`src/rtl/fp_pkg.sv`:
```
`default_nettype none
// ============================================================================
// Module   : fp_pkg
// Brief    : Shared widths, binary32 field slices and operand unpack helper
//            for the FP add/sub pre-normalization alignment unit.
// Revision : 1.0
// ============================================================================
package fp_pkg;

    localparam int EXP_W = 8;
    localparam int MAN_W = 23;
    localparam int SIG_W = MAN_W + 4;

    localparam int SIGN_BIT = 31;
    localparam int EXP_MSB  = 30;
    localparam int EXP_LSB  = 23;
    localparam int FRAC_MSB = 22;

    typedef struct packed {
        logic             sign;
        logic [EXP_W-1:0] eff_exp;
        logic [SIG_W-1:0] sig;
    } operand_t;

    // Subnormals share the exponent of the smallest normal, without a hidden bit.
    function automatic operand_t unpack_op(input logic [31:0] x);
        operand_t o;
        logic     hid;
        hid       = |x[EXP_MSB:EXP_LSB];
        o.sign    = x[SIGN_BIT];
        o.eff_exp = hid ? x[EXP_MSB:EXP_LSB] : EXP_W'(1);
        o.sig     = {hid, x[FRAC_MSB:0], 3'b000};
        return o;
    endfunction

endpackage : fp_pkg
`default_nettype wire

```
`src/rtl/fp_align_if.sv`:
```
`default_nettype none
// ============================================================================
// Module   : fp_align_if
// Brief    : Operand-in / aligned-pair-out valid/ready channels of fp_align.
// Revision : 1.0
// ============================================================================
interface fp_align_if;
    import fp_pkg::*;

    logic             in_valid;
    logic             in_ready;
    logic [31:0]      a;
    logic [31:0]      b;
    logic             out_valid;
    logic             out_ready;
    logic [EXP_W-1:0] out_exp;
    logic [SIG_W-1:0] out_big;
    logic [SIG_W-1:0] out_small;
    logic             out_sign_big;
    logic             out_sign_small;
    logic             out_swap;
    logic             out_shift_sat;
    logic             out_special;

    modport master (
        output in_valid, a, b, out_ready,
        input  in_ready, out_valid, out_exp, out_big, out_small,
               out_sign_big, out_sign_small, out_swap, out_shift_sat, out_special
    );

    modport slave (
        input  in_valid, a, b, out_ready,
        output in_ready, out_valid, out_exp, out_big, out_small,
               out_sign_big, out_sign_small, out_swap, out_shift_sat, out_special
    );

endinterface : fp_align_if
`default_nettype wire

```
`src/rtl/fp_align_shr_sticky.sv`:
```
`default_nettype none
// ============================================================================
// Module   : shr_sticky
// Brief    : Combinational right shifter; shifted-out bits fold into bit 0,
//            shifts of SIG_W or more collapse to a lone sticky bit.
// Revision : 1.0
// ============================================================================
module shr_sticky
    import fp_pkg::*;
(
    input  wire logic [SIG_W-1:0] i_sig,
    input  wire logic [EXP_W-1:0] i_shift,
    output logic      [SIG_W-1:0] o_sig,
    output logic                  o_sat
);

    localparam int               SH_W      = $clog2(SIG_W);
    localparam logic [EXP_W-1:0] c_sig_w_e = EXP_W'(SIG_W);

    logic [SH_W-1:0]  w_sh;
    logic [SIG_W-1:0] w_mask;
    logic [SIG_W-1:0] w_shifted;
    logic             w_lost;

    assign w_sh      = i_shift[SH_W-1:0];
    assign w_mask    = ~({SIG_W{1'b1}} << w_sh);
    assign w_shifted = i_sig >> w_sh;
    assign w_lost    = |(i_sig & w_mask);
    assign o_sat     = (i_shift >= c_sig_w_e);

    always_comb begin
        o_sig = {w_shifted[SIG_W-1:1], w_shifted[0] | w_lost};
        if (o_sat) begin
            o_sig = {{(SIG_W-1){1'b0}}, |i_sig};
        end
    end

endmodule : shr_sticky
`default_nettype wire

```
`src/rtl/fp_align.sv`:
```
`default_nettype none
// ============================================================================
// Module   : fp_align
// Brief    : Two-stage binary32 magnitude ordering and sticky right-alignment
//            of the smaller significand ahead of the single-precision adder.
// Revision : 1.0
// ============================================================================
module fp_align
    import fp_pkg::*;
(
    input  wire logic  clk,
    input  wire logic  rst,
    fp_align_if.slave  bus
);

    operand_t         w_a;
    operand_t         w_b;
    operand_t         w_big;
    operand_t         w_small;
    logic             w_swap;
    logic             w_special;
    logic [EXP_W-1:0] w_diff;
    logic             w_s2_load;
    logic             w_s1_adv;

    logic             r_s1_valid;
    logic [EXP_W-1:0] r_s1_exp;
    logic [EXP_W-1:0] r_s1_diff;
    logic [SIG_W-1:0] r_s1_big_sig;
    logic [SIG_W-1:0] r_s1_small_sig;
    logic             r_s1_sign_big;
    logic             r_s1_sign_small;
    logic             r_s1_swap;
    logic             r_s1_special;

    logic             r_s2_valid;
    logic [EXP_W-1:0] r_s2_exp;
    logic [SIG_W-1:0] r_s2_big;
    logic [SIG_W-1:0] r_s2_small;
    logic             r_s2_sign_big;
    logic             r_s2_sign_small;
    logic             r_s2_swap;
    logic             r_s2_sat;
    logic             r_s2_special;

    logic [SIG_W-1:0] w_shr_sig;
    logic             w_shr_sat;

    assign w_a = unpack_op(bus.a);
    assign w_b = unpack_op(bus.b);

    // Ordering includes the hidden bit so a subnormal never outranks a normal
    // sharing effective exponent 1.
    assign w_swap    = {w_b.eff_exp, w_b.sig} > {w_a.eff_exp, w_a.sig};
    assign w_big     = w_swap ? w_b : w_a;
    assign w_small   = w_swap ? w_a : w_b;
    assign w_diff    = w_big.eff_exp - w_small.eff_exp;
    assign w_special = (&bus.a[EXP_MSB:EXP_LSB]) | (&bus.b[EXP_MSB:EXP_LSB]);

    assign w_s2_load    = !r_s2_valid | bus.out_ready;
    assign w_s1_adv     = w_s2_load;
    assign bus.in_ready = !r_s1_valid | w_s1_adv;

    always_ff @(posedge clk or posedge rst) begin
        if (rst) begin
            r_s1_valid      <= 1'b0;
            r_s1_exp        <= '0;
            r_s1_diff       <= '0;
            r_s1_big_sig    <= '0;
            r_s1_small_sig  <= '0;
            r_s1_sign_big   <= 1'b0;
            r_s1_sign_small <= 1'b0;
            r_s1_swap       <= 1'b0;
            r_s1_special    <= 1'b0;
        end else if (bus.in_ready) begin
            r_s1_valid <= bus.in_valid;
            if (bus.in_valid) begin
                r_s1_exp        <= w_big.eff_exp;
                r_s1_diff       <= w_diff;
                r_s1_big_sig    <= w_big.sig;
                r_s1_small_sig  <= w_small.sig;
                r_s1_sign_big   <= w_big.sign;
                r_s1_sign_small <= w_small.sign;
                r_s1_swap       <= w_swap;
                r_s1_special    <= w_special;
            end
        end
    end

    shr_sticky u_shr (
        .i_sig   (r_s1_small_sig),
        .i_shift (r_s1_diff),
        .o_sig   (w_shr_sig),
        .o_sat   (w_shr_sat)
    );

    always_ff @(posedge clk or posedge rst) begin
        if (rst) begin
            r_s2_valid      <= 1'b0;
            r_s2_exp        <= '0;
            r_s2_big        <= '0;
            r_s2_small      <= '0;
            r_s2_sign_big   <= 1'b0;
            r_s2_sign_small <= 1'b0;
            r_s2_swap       <= 1'b0;
            r_s2_sat        <= 1'b0;
            r_s2_special    <= 1'b0;
        end else if (w_s2_load) begin
            r_s2_valid <= r_s1_valid;
            if (r_s1_valid) begin
                r_s2_exp        <= r_s1_exp;
                r_s2_big        <= r_s1_big_sig;
                r_s2_small      <= w_shr_sig;
                r_s2_sign_big   <= r_s1_sign_big;
                r_s2_sign_small <= r_s1_sign_small;
                r_s2_swap       <= r_s1_swap;
                r_s2_sat        <= w_shr_sat;
                r_s2_special    <= r_s1_special;
            end
        end
    end

    assign bus.out_valid      = r_s2_valid;
    assign bus.out_exp        = r_s2_exp;
    assign bus.out_big        = r_s2_big;
    assign bus.out_small      = r_s2_small;
    assign bus.out_sign_big   = r_s2_sign_big;
    assign bus.out_sign_small = r_s2_sign_small;
    assign bus.out_swap       = r_s2_swap;
    assign bus.out_shift_sat  = r_s2_sat;
    assign bus.out_special    = r_s2_special;

endmodule : fp_align
`default_nettype wire

```
`src/flat_wrapper.sv`:
```
// flat-port wrapper written by rule: the top's interface ports become plain ports
module fp_align_flat import fp_pkg::*;
  (clk, rst, bus_in_valid, bus_a, bus_b, bus_out_ready, bus_in_ready, bus_out_valid, bus_out_exp, bus_out_big, bus_out_small, bus_out_sign_big, bus_out_sign_small, bus_out_swap, bus_out_shift_sat, bus_out_special);
  fp_align_if bus_i ();
  input  wire logic clk;
  input  wire logic rst;
  input wire logic [$bits(bus_i.in_valid)-1:0] bus_in_valid;
  input wire logic [$bits(bus_i.a)-1:0] bus_a;
  input wire logic [$bits(bus_i.b)-1:0] bus_b;
  input wire logic [$bits(bus_i.out_ready)-1:0] bus_out_ready;
  output wire logic [$bits(bus_i.in_ready)-1:0] bus_in_ready;
  output wire logic [$bits(bus_i.out_valid)-1:0] bus_out_valid;
  output wire logic [$bits(bus_i.out_exp)-1:0] bus_out_exp;
  output wire logic [$bits(bus_i.out_big)-1:0] bus_out_big;
  output wire logic [$bits(bus_i.out_small)-1:0] bus_out_small;
  output wire logic [$bits(bus_i.out_sign_big)-1:0] bus_out_sign_big;
  output wire logic [$bits(bus_i.out_sign_small)-1:0] bus_out_sign_small;
  output wire logic [$bits(bus_i.out_swap)-1:0] bus_out_swap;
  output wire logic [$bits(bus_i.out_shift_sat)-1:0] bus_out_shift_sat;
  output wire logic [$bits(bus_i.out_special)-1:0] bus_out_special;
  assign bus_i.in_valid = bus_in_valid;
  assign bus_i.a = bus_a;
  assign bus_i.b = bus_b;
  assign bus_i.out_ready = bus_out_ready;
  assign bus_in_ready = bus_i.in_ready;
  assign bus_out_valid = bus_i.out_valid;
  assign bus_out_exp = bus_i.out_exp;
  assign bus_out_big = bus_i.out_big;
  assign bus_out_small = bus_i.out_small;
  assign bus_out_sign_big = bus_i.out_sign_big;
  assign bus_out_sign_small = bus_i.out_sign_small;
  assign bus_out_swap = bus_i.out_swap;
  assign bus_out_shift_sat = bus_i.out_shift_sat;
  assign bus_out_special = bus_i.out_special;
  fp_align u_core (.clk(clk), .rst(rst), .bus(bus_i));
endmodule
```
`config.mk`:
```
export PLATFORM = asap7
export DESIGN_NAME = fp_align_flat
export DESIGN_NICKNAME = d
export VERILOG_FILES = /design/src/rtl/fp_pkg.sv /design/src/rtl/fp_align_if.sv /design/src/rtl/fp_align_shr_sticky.sv /design/src/rtl/fp_align.sv /design/src/flat_wrapper.sv
export SDC_FILE = /design/constraint.sdc
export NUM_CORES = 1
export LEC_CHECK = 0
export BUFFER_PORTS_ARGS = -buffer_cell BUFx2_ASAP7_75t_R
export CAP_MARGIN = 10
export CORE_MARGIN = 3
export CORE_UTILIZATION = 40
export CORNER = TC
export CTS_BUF_LIST = BUFx2_ASAP7_75t_R
export CTS_CLUSTER_DIAMETER = 20
export DETAILED_ROUTE_END_ITERATION = 7
export PLACE_DENSITY = 0.57
export RECOVER_POWER = 100
export SLEW_MARGIN = 15
export SYNTH_ARGS = -nofsm -noshare
export SYNTH_HDL_FRONTEND = slang
export SYNTH_SLANG_ARGS = --single-unit
```
`constraint.sdc`:
```
# times in ps, capacitances in fF
create_clock -name clk -period 840 [get_ports clk]
set_input_delay 126 -clock clk [delete_from_list [all_inputs] [get_ports clk]]
set_output_delay 126 -clock clk [all_outputs]
set_load 10 [all_outputs]
```
# [Word-level counts from Yosys, hierarchy flattened]
# Index checks and enable logic that the tools add are counted.
[totals] register_bits=143 in_bits=68 out_inout_bits=69 word_cells=44
[op_classes] add_sub_neg=1 magnitude_cmp=2 shifts=2 n_mux=5 bitwise=6 n_reduce_logical=10
[op_table] op="$mux 36" count=2
[op_table] op="$reduce_or 27->1" count=2
[op_table] op="$gt 35x35->1" count=1
[op_table] op="$and 27x27->27" count=1
[op_table] op="$mux 27" count=1
[op_table] op="$not 27->27" count=1
[op_table] op="$shl 27x5->27 const A" count=1
[op_table] op="$shr 27x5->27" count=1
[op_table] op="$mux 8" count=2
[op_table] op="$reduce_and 8->1" count=2
[op_table] op="$reduce_or 8->1" count=2
[op_table] op="$ge 8x5->1 const B" count=1
[op_table] op="$sub 8x8->8" count=1
[op_table] op="$or 1x1->1" count=4
[op_table] op="$reduce_and 2->1" count=2
[op_table] op="$logic_not 1->1" count=2

# [Longest topological paths before layout]
# Gate-level depths: netlist of run 1.
[logic_depth] depth_word=6 mapped_depth=13 ltp_nobuf=11

# [Cells and area by module]
# Synthesis of run 1 repeated with hierarchy kept, for this count alone.
[hier_totals] cells_unflattened=1168 area_unflattened_um2=146.223
[by_module_without_submodules] mod="fp_align" instances=1 cells_per_inst=839 area_per_inst_um2=114.351 seq_area_each_um2=50.797
[by_module_without_submodules] mod="shr_sticky" instances=1 cells_per_inst=329 area_per_inst_um2=31.872 seq_area_each_um2=0.000

# [Worst setup path before layout of run 1]
# No wires, ideal clock.
[synth_path] kind="in2reg" start="input bus_b[28]" end="register u_core.r_s1_small_sig[24]" setup_ps=26.6 t_arrival_ps=491.1 required_ps=813.4 path_slack_ps=322.2 path_stages=13 n_path_buf=4 cell_sequence="BUFx3 OR4x1 NOR2x1 OR3x1 AND4x1 AND3x1 AO221x2 NAND2x2 BUFx6f BUFx3 BUFx2 OA211x2 AOI21x1"
[synth_via] elab_chain_len=4
[synth_rtl] element="start: declaration" line="flat_wrapper.sv:9" rtl="input wire logic [$bits(bus_i.b)-1:0] bus_b;"
[synth_rtl] element="$reduce_or 8->1" line="fp_pkg.sv:29" rtl="hid = |x[EXP_MSB:EXP_LSB];"
[synth_rtl] element="$mux 8" line="fp_pkg.sv:31" rtl="o.eff_exp = hid ? x[EXP_MSB:EXP_LSB] : EXP_W'(1);"
[synth_rtl] element="$gt 35x35->1 *" line="fp_align.sv:54" rtl="assign w_swap = {w_b.eff_exp, w_b.sig} > {w_a.eff_exp, w_a.sig};"
[synth_rtl] element="$mux 36 *" line="fp_align.sv:56" rtl="assign w_small = w_swap ? w_a : w_b;"
[synth_rtl] element="end signal: assignment" line="fp_align.sv:81" rtl="r_s1_small_sig <= w_small.sig;"
[synth_rtl] element="end: declaration" line="fp_align.sv:30" rtl="logic [SIG_W-1:0] r_s1_small_sig;"
# Mark *: on every way between the ends. The rest lies on a longest branch, timed or not.
# A chain may end at the register's enable or synchronous reset.

# [Final worst setup path of run 1]
[layout_path] start="input bus_a[27]" end="register u_core.r_s1_small_sig[3]"
[layout_via] elab_chain_len=4
[layout_rtl] element="start: declaration" line="flat_wrapper.sv:8" rtl="input wire logic [$bits(bus_i.a)-1:0] bus_a;"
[layout_rtl] element="$reduce_or 8->1" line="fp_pkg.sv:29"
[layout_rtl] element="$mux 8" line="fp_pkg.sv:31"
[layout_rtl] element="$gt 35x35->1 *" line="fp_align.sv:54"
[layout_rtl] element="$mux 36 *" line="fp_align.sv:56"
# Marked as above.

==> flow_metrics.py, run 1 <==
metrics = {
    "sta": {
        "report.final.slew_viol_count": 110,
        "slew_headroom": -0.200,
        "hold_viol_final": 0,
        "worst_slew_pin_slew_ps": 384,
        "finClkSkew_ps": 9.40,
        "rsz0062_at_grt": "false",
        "timing.fmax_mhz": 1730,
        "tns_ps": 0,
        "period_share": 0.687,
        "post-route-min-period_ps": 577,
        "finalSetupViolCount": 0,
        "holdWs_ps": 42.6,
    },
    "global_route": {
        "grt-ovfl-total": 0,
        "grt_start_max_net_pins": 85,
        "grt_pass1_wl_um": 5380,
        "grt_usage": 0.0687,
        "grt_pass1_vias": 9466,
    },
    "synthesis": {
        "yosys.cell_types.count": 44,
        "synth_top_cell_area_share": 0.368,
        "ys_warn_count": 1,
        "synth-seq-cells": 134,
        "synth.top_cells.by_count": "INVx1, DFFASRHQNx1, AO21x1",
        "syn-instance-count": 1082,
        "yosysMostFrequentCell": "INVx1",
        "netlist_top_cells_area": "DFFASRHQNx1, AO21x1, OA211x2",
        "synth.avg_cell_area_um2": 0.128,
        "async_reset_ff_frac": 1.00,
        "yosys.area.top_type": "DFFASRHQNx1",
        "yosysSeqAreaShare": 0.368,
        "yosys_most_used_dff": "DFFASRHQNx1",
        "synth_area_um2": 138,
    },
    "cells_and_area": {
        "drive_gt1_frac": 0.346,
        "n_antenna_cell": 0,
        "layout-area-overhead-vs-synth_pct": 12.8,
        "nNetsFinal": 1369,
        "fin_util": 0.465,
        "layout.cells.non_filler": 1448,
    },
    "route": {
        "dr_wl_m3_um": 1660,
        "routed_wl_um": 3540,
        "drt-wirelength-per-cell_um": 2.45,
        "wirelength_m2_um": 1370,
        "viasPerCell": 7.38,
        "drtAntennaViolNets": 0,
        "m4WireLength_um": 355,
        "drtIter0Drc": 325,
        "drc": 0,
        "num_vias": 10690,
        "drtPass1Iterations": 4,
    },
    "clock_tree": {
        "cts_resized": 0,
        "cts_tree": "built",
        "path_clk_slew_ps": 43,
        "cts_setup_buffers": 0,
        "clockBufferDepth": 2,
        "root_buffer": "BUFx2",
        "cts_hold_buf": 0,
        "clock-sinks": 134,
        "cts_made_buffers": 17,
        "htree_levels": 4,
        "clock_latency_ps": 90,
    },
    "setup_path": {
        "crit_chain": "BUFx2 -> OR4x1 -> OA21x2 -> OR3x1 -> AND4x1 -> AND3x1 -> NAND2x1 -> NAND2x1 -> BUFx2 -> OA211x2 -> AOI21x1",
        "cp.arrival_ps": 636,
        "startpoint": "bus_a[27]",
        "crit_slowest_cell": "BUFx2",
        "r2r-start": "u_core.r_s1_diff[1]$_DFFE_PP0P_",
        "worstPathRequired_ps": 898,
        "worstSetupStartpointType": "primary input",
        "cp-end-kind": "register",
        "path_max_fanout": 52,
        "critical_path_class": "primary input to register",
        "critPathMaxStageDelay_ps": 87,
    },
    "placement": {
        "place_hpwl_um": 2660,
        "place_inst": 1415,
        "port_buffers": 133,
        "place_congestion": 0.566,
    },
    "power_and_ir_drop": {
        "leakage_uw": 0.104,
        "powerDensity_nw_per_um2": 4450,
        "peakVddDrop_v": 0.00120,
    },
    "die": {
        "coreArea_um2": 335,
        "start_util": 0.412,
        "num_rows": 67,
        "die-area_um2": 604,
        "die_w_um": 24.6,
        "io_pins": 137,
        "die_h_um": 24.6,
    },
    "outcome": {
        "run_status": "finished with violations",
        "violations": "slew limit",
    },
    "flow_run": {
        "max_cap_viol_count": 0,
    },
    "min_path": {
        "hold_class": "primary input to register",
        "min_from": "bus_out_ready",
    },
}
[routing by layer]
| metal | share of wire | GRT usage | up-vias |
|---|---|---|---|
| M7 | 0 | 0 | - |
| M6 | 0 | 0 | 0 |
| M5 | 0.044 | 0.0224 | 0 |
| M4 | 0.10 | 0.0316 | 104 |
| M3 | 0.47 | 0.130 | 531 |
| M2 | 0.39 | 0.152 | 6014 |
| M1 | - | - | 4041 |
[state kept, by name (all words and copies together) (netlist names)]
name / flops
u_core.r_s1_diff: 8
u_core.bus.out_swap: 1
u_core.bus.out_small: 27
u_core.bus.out_exp: 8
u_core.bus.out_big: 24
u_core.r_s1_special: 1
u_core.r_s1_sign_small: 1
u_core.r_s1_exp: 8
u_core.bus.out_special: 1
u_core.bus.out_valid: 1
u_core.r_s1_sign_big: 1
u_core.r_s1_swap: 1
u_core.bus.out_sign_big: 1
u_core.r_s1_small_sig: 24
u_core.bus.out_sign_small: 1
u_core.bus.out_shift_sat: 1
u_core.r_s1_big_sig: 24
u_core.r_s1_valid: 1
[power breakdown]
part / internal [µW] / switching [µW] / leakage, µW
registers: 202 / 27.8 / 0.0240
logic: 142 / 206 / 0.0772
clock network: 31.4 / 84.0 / 0.00298
[logic make-up (layout without fill, tap and decap cells)]
| family | Yosys count | after routing | synth area share |
|---|---|---|---|
| adders and majority gates | 12 | 12 | 0.0114 |
| AOI/OAI and AO/OA | 427 | 427 | 0.337 |
| DFF | 134 | 134 | 0.368 |
| xor gates and xnor gates | 26 | 26 | 0.0303 |
| other | 2 | 137 | 0.000634 |
| buffers and inverters | 245 | 342 | 0.0959 |
| and+or+nand+nor | 236 | 236 | 0.157 |
[worst max-delay path, delay by kind of cell]
kind | cells | cell delay [ps]
AND/OR/NAND/NOR | 6 | 245
AO/OA/AOI/OAI | 3 | 120
buffers and inverters | 2 | 117
[placed cells by master, fill, tap and decap left out, types with 3 or more instances in the layout]
master,instances
OR3x1,16
AOI21x1,64
INVx3,4
OR4x1,9
AND2x2,46
TIEHIx1,134
AO221x1,5
OAI21x1,16
OR2x2,17
OA21x2,78
AO32x1,17
TIELOx1,3
INVx1,165
NOR2x1,20
MAJx2,12
AND4x1,20
XNOR2x2,24
AO22x1,20
BUFx2,158
BUFx3,4
AND3x1,23
OA22x2,5
NAND2x1,75
AND5x1,5
OA211x2,80
INVx5,4
DFFASRHQNx1,134
AO21x1,128
[cell type report]
| type | instances | area (µm²) |
|---|---|---|
| Fill cell | 1818 | 179 |
| Multi-Input combinational cell | 701 | 73.8 |
| Sequential cell | 134 | 50.8 |
| Timing Repair Buffer | 145 | 10.6 |
| Inverter | 165 | 7.22 |
| Tie cell | 137 | 5.99 |
| Tap cell | 134 | 3.91 |
| Clock inverter | 15 | 2.13 |
| Clock buffer | 17 | 1.24 |
[path summary, 6_finish.rpt]
kind                            cells past startpoint  slack [ps]                                    to
max in group asynchronous                           3         495        u_core.r_s1_exp[2]$_DFFE_PP0P_
worst max-delay path                               11         263  u_core.r_s1_small_sig[3]$_DFFE_PP0P_
min in group asynchronous                           2         115     u_core.bus.out_big[8]$_DFFE_PP0P_
worst min-delay path                                2          43      u_core.bus.out_valid$_DFFE_PP0P_
worst min register to register                      1          55   u_core.bus.out_small[0]$_DFFE_PP0P_
worst max register to register                     12         307   u_core.bus.out_small[0]$_DFFE_PP0P_
[metrics by stage]
stage / setup WS [ps] / total power (µW) / instance area, µm²
after floorplan: 322 / 533 / 144
after global placement: 221 / 584 / 153
after detailed placement: 216 / 585 / 153
after CTS: 312 / 698 / 156
after global routing: 255 / 722 / 156
final: 263 / 693 / 156
Power figures use the tool's default switching activity.
==> run 2: changes to the inputs <==
==> constraint.sdc (replaced) <==
# times in ps, capacitances in fF
create_clock -name clk -period 590 [get_ports clk]
set_input_delay 88.5 -clock clk [delete_from_list [all_inputs] [get_ports clk]]
set_output_delay 88.5 -clock clk [all_outputs]
set_load 10 [all_outputs]
==> run 2 against run 1 <==
  * The flow still finishes with violations (slew limit)
  * Cell count grew 0.28%
  * Die area is the same
  * Final area is essentially flat
  * Sequential power grew 43%
  * Utilization is essentially flat
  * Power grew 41%
  * Largest cell class unchanged
==> flow_metrics.py, run 2 (synthesis results as in run 1) <==
metrics = {
    "die": {
        "num_rows": 67,
        "start_util": 0.412,
        "coreArea_um2": 335,
        "die-area_um2": 604,
        "io_pins": 137,
        "die_h_um": 24.6,
        "die_w_um": 24.6,
    },
    "power_and_ir_drop": {
        "powerDensity_nw_per_um2": 6270,
        "leakage_uw": 0.105,
        "peakVddDrop_v": 0.00144,
    },
    "placement": {
        "place_inst": 1417,
        "port_buffers": 133,
        "place_hpwl_um": 2670,
        "place_congestion": 0.570,
        "dp_worst_setup_slack_ps": 35.6,
    },
    "setup_path": {
        "rr_worst_depth": 4,
        "cp.arrival_ps": 577,
        "startpoint": "bus_a[27]",
        "r2r-start": "u_core.bus.out_valid$_DFFE_PP0P_",
        "cpMostUsedCell": "OR3x1",
        "worstSetupStartpointType": "primary input",
        "crit_chain": "BUFx2 -> OR4x1 -> OA21x2 -> OR3x1 -> AND4x1 -> AND2x2 -> AO221x2 -> NAND2x1 -> OR2x2 -> OA222x2 -> OR3x1 -> AND4x2",
        "worstPathRequired_ps": 654,
        "cp-end-kind": "register",
        "timing.rr.end": "u_core.bus.out_big[4]$_DFFE_PP0P_",
        "crit_slowest_cell": "NAND2x1",
        "reg2reg_slack_ps": 161,
        "cp.depth": 12,
        "path_max_fanout": 21,
        "critPathMaxStageDelay_ps": 90,
        "path_buf_inv": 1,
        "critical_path_class": "primary input to register",
        "path_delay_family": "simple AND/OR/NAND/NOR gates",
        "crit_path_end": "u_core.r_s1_diff[5]$_DFFE_PP0P_",
    },
    "outcome": {
        "violations": "slew limit",
        "run_status": "finished with violations",
    },
    "clock_tree": {
        "cts_resized": 0,
        "cts_made_buffers": 17,
        "root_buffer": "BUFx2",
        "cts_hold_buf": 1,
        "path_clk_slew_ps": 39,
        "clockBufferDepth": 2,
        "htree_levels": 4,
        "cts_setup_buffers": 0,
        "clock_latency_ps": 87,
        "cts_tree": "built",
        "clock-sinks": 134,
    },
    "sta": {
        "tns_ps": 0,
        "layout_setup_ws_ps": 77.7,
        "report.final.slew_viol_count": 68,
        "slew_headroom": -0.184,
        "rsz0062_at_grt": "false",
        "hold_viol_final": 0,
        "worst_slew_pin_slew_ps": 379,
        "timing.fmax_mhz": 1950,
        "holdWs_ps": 20.6,
        "finalSetupViolCount": 0,
        "post-route-min-period_ps": 512,
        "finClkSkew_ps": 8.47,
        "period_share": 0.868,
    },
    "cells_and_area": {
        "layout.cells.non_filler": 1452,
        "final_cell_mix": "INVx1, BUFx2, DFFASRHQNx1, TIEHIx1, AO21x1",
        "nNetsFinal": 1374,
        "filler_cell_count": 1873,
        "largest_register_ffs": 27,
        "layout-area-overhead-vs-synth_pct": 12.9,
        "n_antenna_cell": 0,
        "final_common_cell": "INVx1",
        "drive_gt1_frac": 0.347,
    },
    "global_route": {
        "grt_pass1_vias": 9594,
        "grt_start_max_net_pins": 84,
        "m2_usage": 0.149,
        "grt-ovfl-total": 0,
        "grt.busiest_layer": "M2",
        "grt_usage": 0.0687,
        "m3_usage": 0.129,
        "grt_use_m4": 0.0356,
        "grt_pass1_wl_um": 5360,
    },
    "route": {
        "drtAntennaViolNets": 0,
        "drtIter0Drc": 282,
        "routed_wl_um": 3530,
        "drc": 0,
        "num_vias": 10703,
        "viasPerCell": 7.37,
        "drtPass1Iterations": 4,
        "drt-wirelength-per-cell_um": 2.43,
    },
    "min_path": {
        "hold_class": "primary input to register",
        "hold_depth": 3,
    },
    "flow_run": {
        "max_cap_viol_count": 0,
    },
}
## run 2: cell types whose count changed in the layout (fill, tap and decap cells not counted)
| cell | change |
|---|---|
| BUFx3 | +2 |
| INVx3 | -2 |
| INVx6 | -1 |
| BUFx2 | +1 |
| CKINVDCx6p67 | -2 |
| BUFx6f | +2 |
| INVx2 | +3 |
| CKINVDCx5p33 | +1 |
## run 2: how the worst min path moves through the flow
stage / from / endpoint / slack, ps
global placement: u_core.bus.out_small[0]$_DFFE_PP0P_ / u_core.bus.out_small[0]$_DFFE_PP0P_ / 57
floorplan: u_core.bus.out_small[0]$_DFFE_PP0P_ / u_core.bus.out_small[0]$_DFFE_PP0P_ / 55
finish: bus_in_valid / u_core.r_s1_valid$_DFFE_PP0P_ / 21
CTS: bus_in_valid / u_core.r_s1_valid$_DFFE_PP0P_ / 14
detailed placement: u_core.bus.out_small[0]$_DFFE_PP0P_ / u_core.bus.out_small[0]$_DFFE_PP0P_ / 58
global route: bus_out_ready / u_core.bus.out_valid$_DFFE_PP0P_ / 9
## run 2: area by class of cell
class / instances / area (µm²) / share of cell area
clock buffer: 17 / 1.24 / 0.00795
clock inverter: 14 / 1.66 / 0.0107
inverter: 165 / 7.22 / 0.0463
multi-input combinational: 701 / 73.8 / 0.474
sequential: 134 / 50.8 / 0.326
tap: 134 / 3.91 / 0.0251
tie: 137 / 5.99 / 0.0385
timing repair buffer: 150 / 11.2 / 0.0717
## run 2: worst register-to-register path, stage delays in order, from the launching register on
cell and delay, ps:
DFFASRHQNx1 79, NOR2x1 32, NOR2x1 39, BUFx2 127, OA21x2 131
## run 2: where the power goes
group,internal (µW),switching (µW),leakage (µW),total (µW)
clock network,41.3,112,0.00262,153
registers,288,41.7,0.0240,330
logic,203,291,0.0780,494
## run 2: metrics by stage
stage	total power, µW	cell area [µm²]	util
detailed placement	834	153	0.456
CTS	984	156	0.465
global placement	832	153	0.456
global route	1020	156	0.465
finish	977	156	0.465
floorplan	758	144	-
## run 2: metal layers
layer | part of all wire | wire, µm
M2 | 0.39 | 1370
M3 | 0.46 | 1630
M4 | 0.11 | 376
M5 | 0.044 | 156
M6 | 0 | 0
M7 | 0 | 0
==> run 3: changes to the inputs <==
--- a/config.mk
+++ b/config.mk
@@ -18,4 +18,6 @@
 export SLEW_MARGIN = 15
 export SYNTH_ARGS = -nofsm -noshare
 export SYNTH_HDL_FRONTEND = slang
+export SYNTH_HIERARCHICAL = 1
+export SYNTH_MINIMUM_KEEP_SIZE = 0
 export SYNTH_SLANG_ARGS = --single-unit
==> run 3 against run 2 <==
  * The flow finishes with violations (capacitance limit, slew limit)
  * Area after synthesis up 6.0%
  * Die area up 4.5%
  * Utilization down 0.40 points
  * Wire length up 7.7%
  * Setup slack worse by 5.4 ps
  * Count of clock-buffer cells in the layout unchanged
==> flow_metrics.py, run 3 <==
metrics = {
    "die": {
        "start_util": 0.412,
        "die_w_um": 25.1,
        "coreArea_um2": 355,
        "die_h_um": 25.1,
        "die-area_um2": 631,
        "num_rows": 69,
        "io_pins": 137,
    },
    "synthesis": {
        "synth.top_cells.by_count": "INVx1, DFFASRHQNx1, OR3x1",
        "synth_area_um2": 146,
        "netlist_top_cells_area": "DFFASRHQNx1, OA211x2, OR3x1",
        "synth_top_cell_area_share": 0.347,
        "synth.avg_cell_area_um2": 0.125,
        "yosys.area.top_type": "DFFASRHQNx1",
        "yosysSeqAreaShare": 0.347,
        "syn-instance-count": 1168,
        "yosys.cell_types.count": 45,
        "synth-seq-cells": 134,
        "async_reset_ff_frac": 1.00,
        "yosys_most_used_dff": "DFFASRHQNx1",
        "ys_warn_count": 34,
        "yosysMostFrequentCell": "INVx1",
    },
    "route": {
        "m4WireLength_um": 363,
        "dr_wl_m3_um": 1790,
        "drc": 0,
        "wirelength_m2_um": 1440,
        "num_vias": 11375,
        "routed_wl_um": 3800,
        "drt-wirelength-per-cell_um": 2.45,
        "drtAntennaViolNets": 0,
        "drtPass1Iterations": 4,
        "drtIter0Drc": 322,
        "viasPerCell": 7.33,
    },
    "placement": {
        "place_hpwl_um": 2860,
        "port_buffers": 133,
        "dp_worst_setup_slack_ps": 38.1,
        "place_congestion": 0.566,
    },
    "sta": {
        "period_share": 0.877,
        "report.final.slew_viol_count": 152,
        "tns_ps": 0,
        "finClkSkew_ps": 8.54,
        "hold_viol_final": 0,
        "layout_setup_ws_ps": 72.3,
        "post-route-min-period_ps": 518,
        "finalSetupViolCount": 0,
        "worst_slew_pin_slew_ps": 513,
        "timing.fmax_mhz": 1930,
        "rsz0062_at_grt": "false",
        "slew_headroom": -0.602,
    },
    "cells_and_area": {
        "filler_cell_count": 1964,
        "layout-area-overhead-vs-synth_pct": 12.0,
        "largest_register_ffs": 27,
        "final_cell_mix": "INVx1, BUFx2, DFFASRHQNx1, TIEHIx1, OR3x1",
        "nNetsFinal": 1470,
        "final_common_cell": "INVx1",
        "drive_gt1_frac": 0.354,
        "n_antenna_cell": 0,
    },
    "min_path": {
        "hold_class": "primary input to register",
    },
    "power_and_ir_drop": {
        "leakage_uw": 0.107,
        "powerDensity_nw_per_um2": 6620,
        "power.total_uw": 1080,
        "peakVddDrop_v": 0.00162,
    },
    "setup_path": {
        "cp-end-kind": "register",
        "cp.arrival_ps": 578,
        "path_max_fanout": 47,
        "worstSetupStartpointType": "primary input",
        "critical_path_class": "primary input to register",
        "worstPathRequired_ps": 650,
    },
    "clock_tree": {
        "root_buffer": "BUFx2",
        "cts_tree": "built",
        "clock-sinks": 134,
        "cts_made_buffers": 17,
        "cts_setup_buffers": 0,
        "path_clk_slew_ps": 40,
        "clockBufferDepth": 2,
        "clock_latency_ps": 89,
        "htree_levels": 4,
    },
    "global_route": {
        "grt_start_max_net_pins": 98,
        "grt_usage": 0.0704,
        "grt_pass1_wl_um": 5740,
        "grt_pass1_vias": 10082,
        "grt-ovfl-total": 0,
    },
    "outcome": {
        "run_status": "finished with violations",
        "violations": "capacitance limit, slew limit",
    },
    "flow_run": {
        "max_cap_viol_count": 1,
    },
}
## run 3: cell types whose count changed after synthesis, sizes merged, moves of 13 or more
cell,previous run,this run
AND2,46,29
AND4,21,8
AO21,129,38
AO22,21,4
AO32,17,2
INV,165,199
NAND2,75,88
OA21,78,102
OA211,80,114
OR3,16,122
## run 3: area by class of cell
| class | instances | area, µm² | share of cell area |
|---|---|---|---|
| timing repair buffer | 152 | 11.3 | 0.0688 |
| clock inverter | 14 | 1.11 | 0.00677 |
| clock buffer | 17 | 1.24 | 0.00757 |
| tie | 150 | 6.56 | 0.0401 |
| tap | 138 | 4.02 | 0.0246 |
| multi-input combinational | 748 | 80.0 | 0.488 |
| inverter | 199 | 8.75 | 0.0534 |
| sequential | 134 | 50.8 | 0.310 |
## run 3: kinds of logic after synthesis
family                   Yosys count  share of synthesized area
other                              2                   0.000598
AO/OA/AOI/OAI                    382                      0.303
flip-flops                       134                      0.347
AND/OR/NAND/NOR                  326                      0.202
XOR/XNOR                          29                     0.0319
buffers and inverters            284                      0.105
adder cells (fa/ha/maj)           11                    0.00987
## run 3: stage by stage
stage | area, µm² | hold slack (ps) | utilization | cells
finish | 164 | 17.7 | 0.461 | 1552
global route | 164 | 6.10 | 0.461 | 1552
CTS | 164 | 10.8 | 0.462 | 1552
detailed placement | 162 | 57.3 | 0.455 | 1520
global placement | 162 | 57.0 | 0.455 | 1520
floorplan | 153 | 54.8 | - | 1316
## run 3: worst paths after layout
check | start | end | slack (ps) | cells past startpoint
min reg2reg | u_core/r_s1_small_sig[26]$_DFFE_PP0P_ | u_core/r_s1_small_sig[26]$_DFFE_PP0P_ | 55 | 1
min | bus_in_valid | u_core/r_s1_valid$_DFFE_PP0P_ | 18 | 3
min in group asynchronous | rst | u_core/bus.out_big[24]$_DFFE_PP0P_ | 113 | 2
max | bus_b[25] | u_core/r_s1_small_sig[20]$_DFFE_PP0P_ | 72 | 12
max in group asynchronous | rst | u_core/r_s1_diff[0]$_DFFE_PP0P_ | 235 | 3
max reg2reg | u_core/bus.out_valid$_DFFE_PP0P_ | u_core/bus.out_big[10]$_DFFE_PP0P_ | 101 | 5
## run 3: worst max-delay path, cell delays in order
cell and delay [ps]:
BUFx2 26, OR4x1 48, NOR2x1 27, XNOR2x2 42, NAND2x1 19, AOI221x1 28
AOI211x1 53, NOR2x2 25, BUFx2 44, BUFx2 75, OA211x2 64, AOI21x1 15
## run 3: power breakdown
group	leakage, µW	switching [µW]	internal (µW)
Combinational	0.0800	369	232
Clock	0.00239	108	39.0
Sequential	0.0248	27.9	308
Total	0.107	505	579
## run 3: metal layers
metal,track usage,vias to the layer above,share of wire
M1,-,4336,-
M2,0.152,6369,0.38
M3,0.135,548,0.47
M4,0.0318,122,0.096
M5,0.0253,0,0.053
M6,0,0,0
M7,0,-,0
## run 3: what timing repair did
| action | in CTS | in global routing |
|---|---|---|
| hold buffers | 1 | 0 |
| resized for setup | 0 | 0 |
| endpoints found under the hold margin | 1 | 0 |
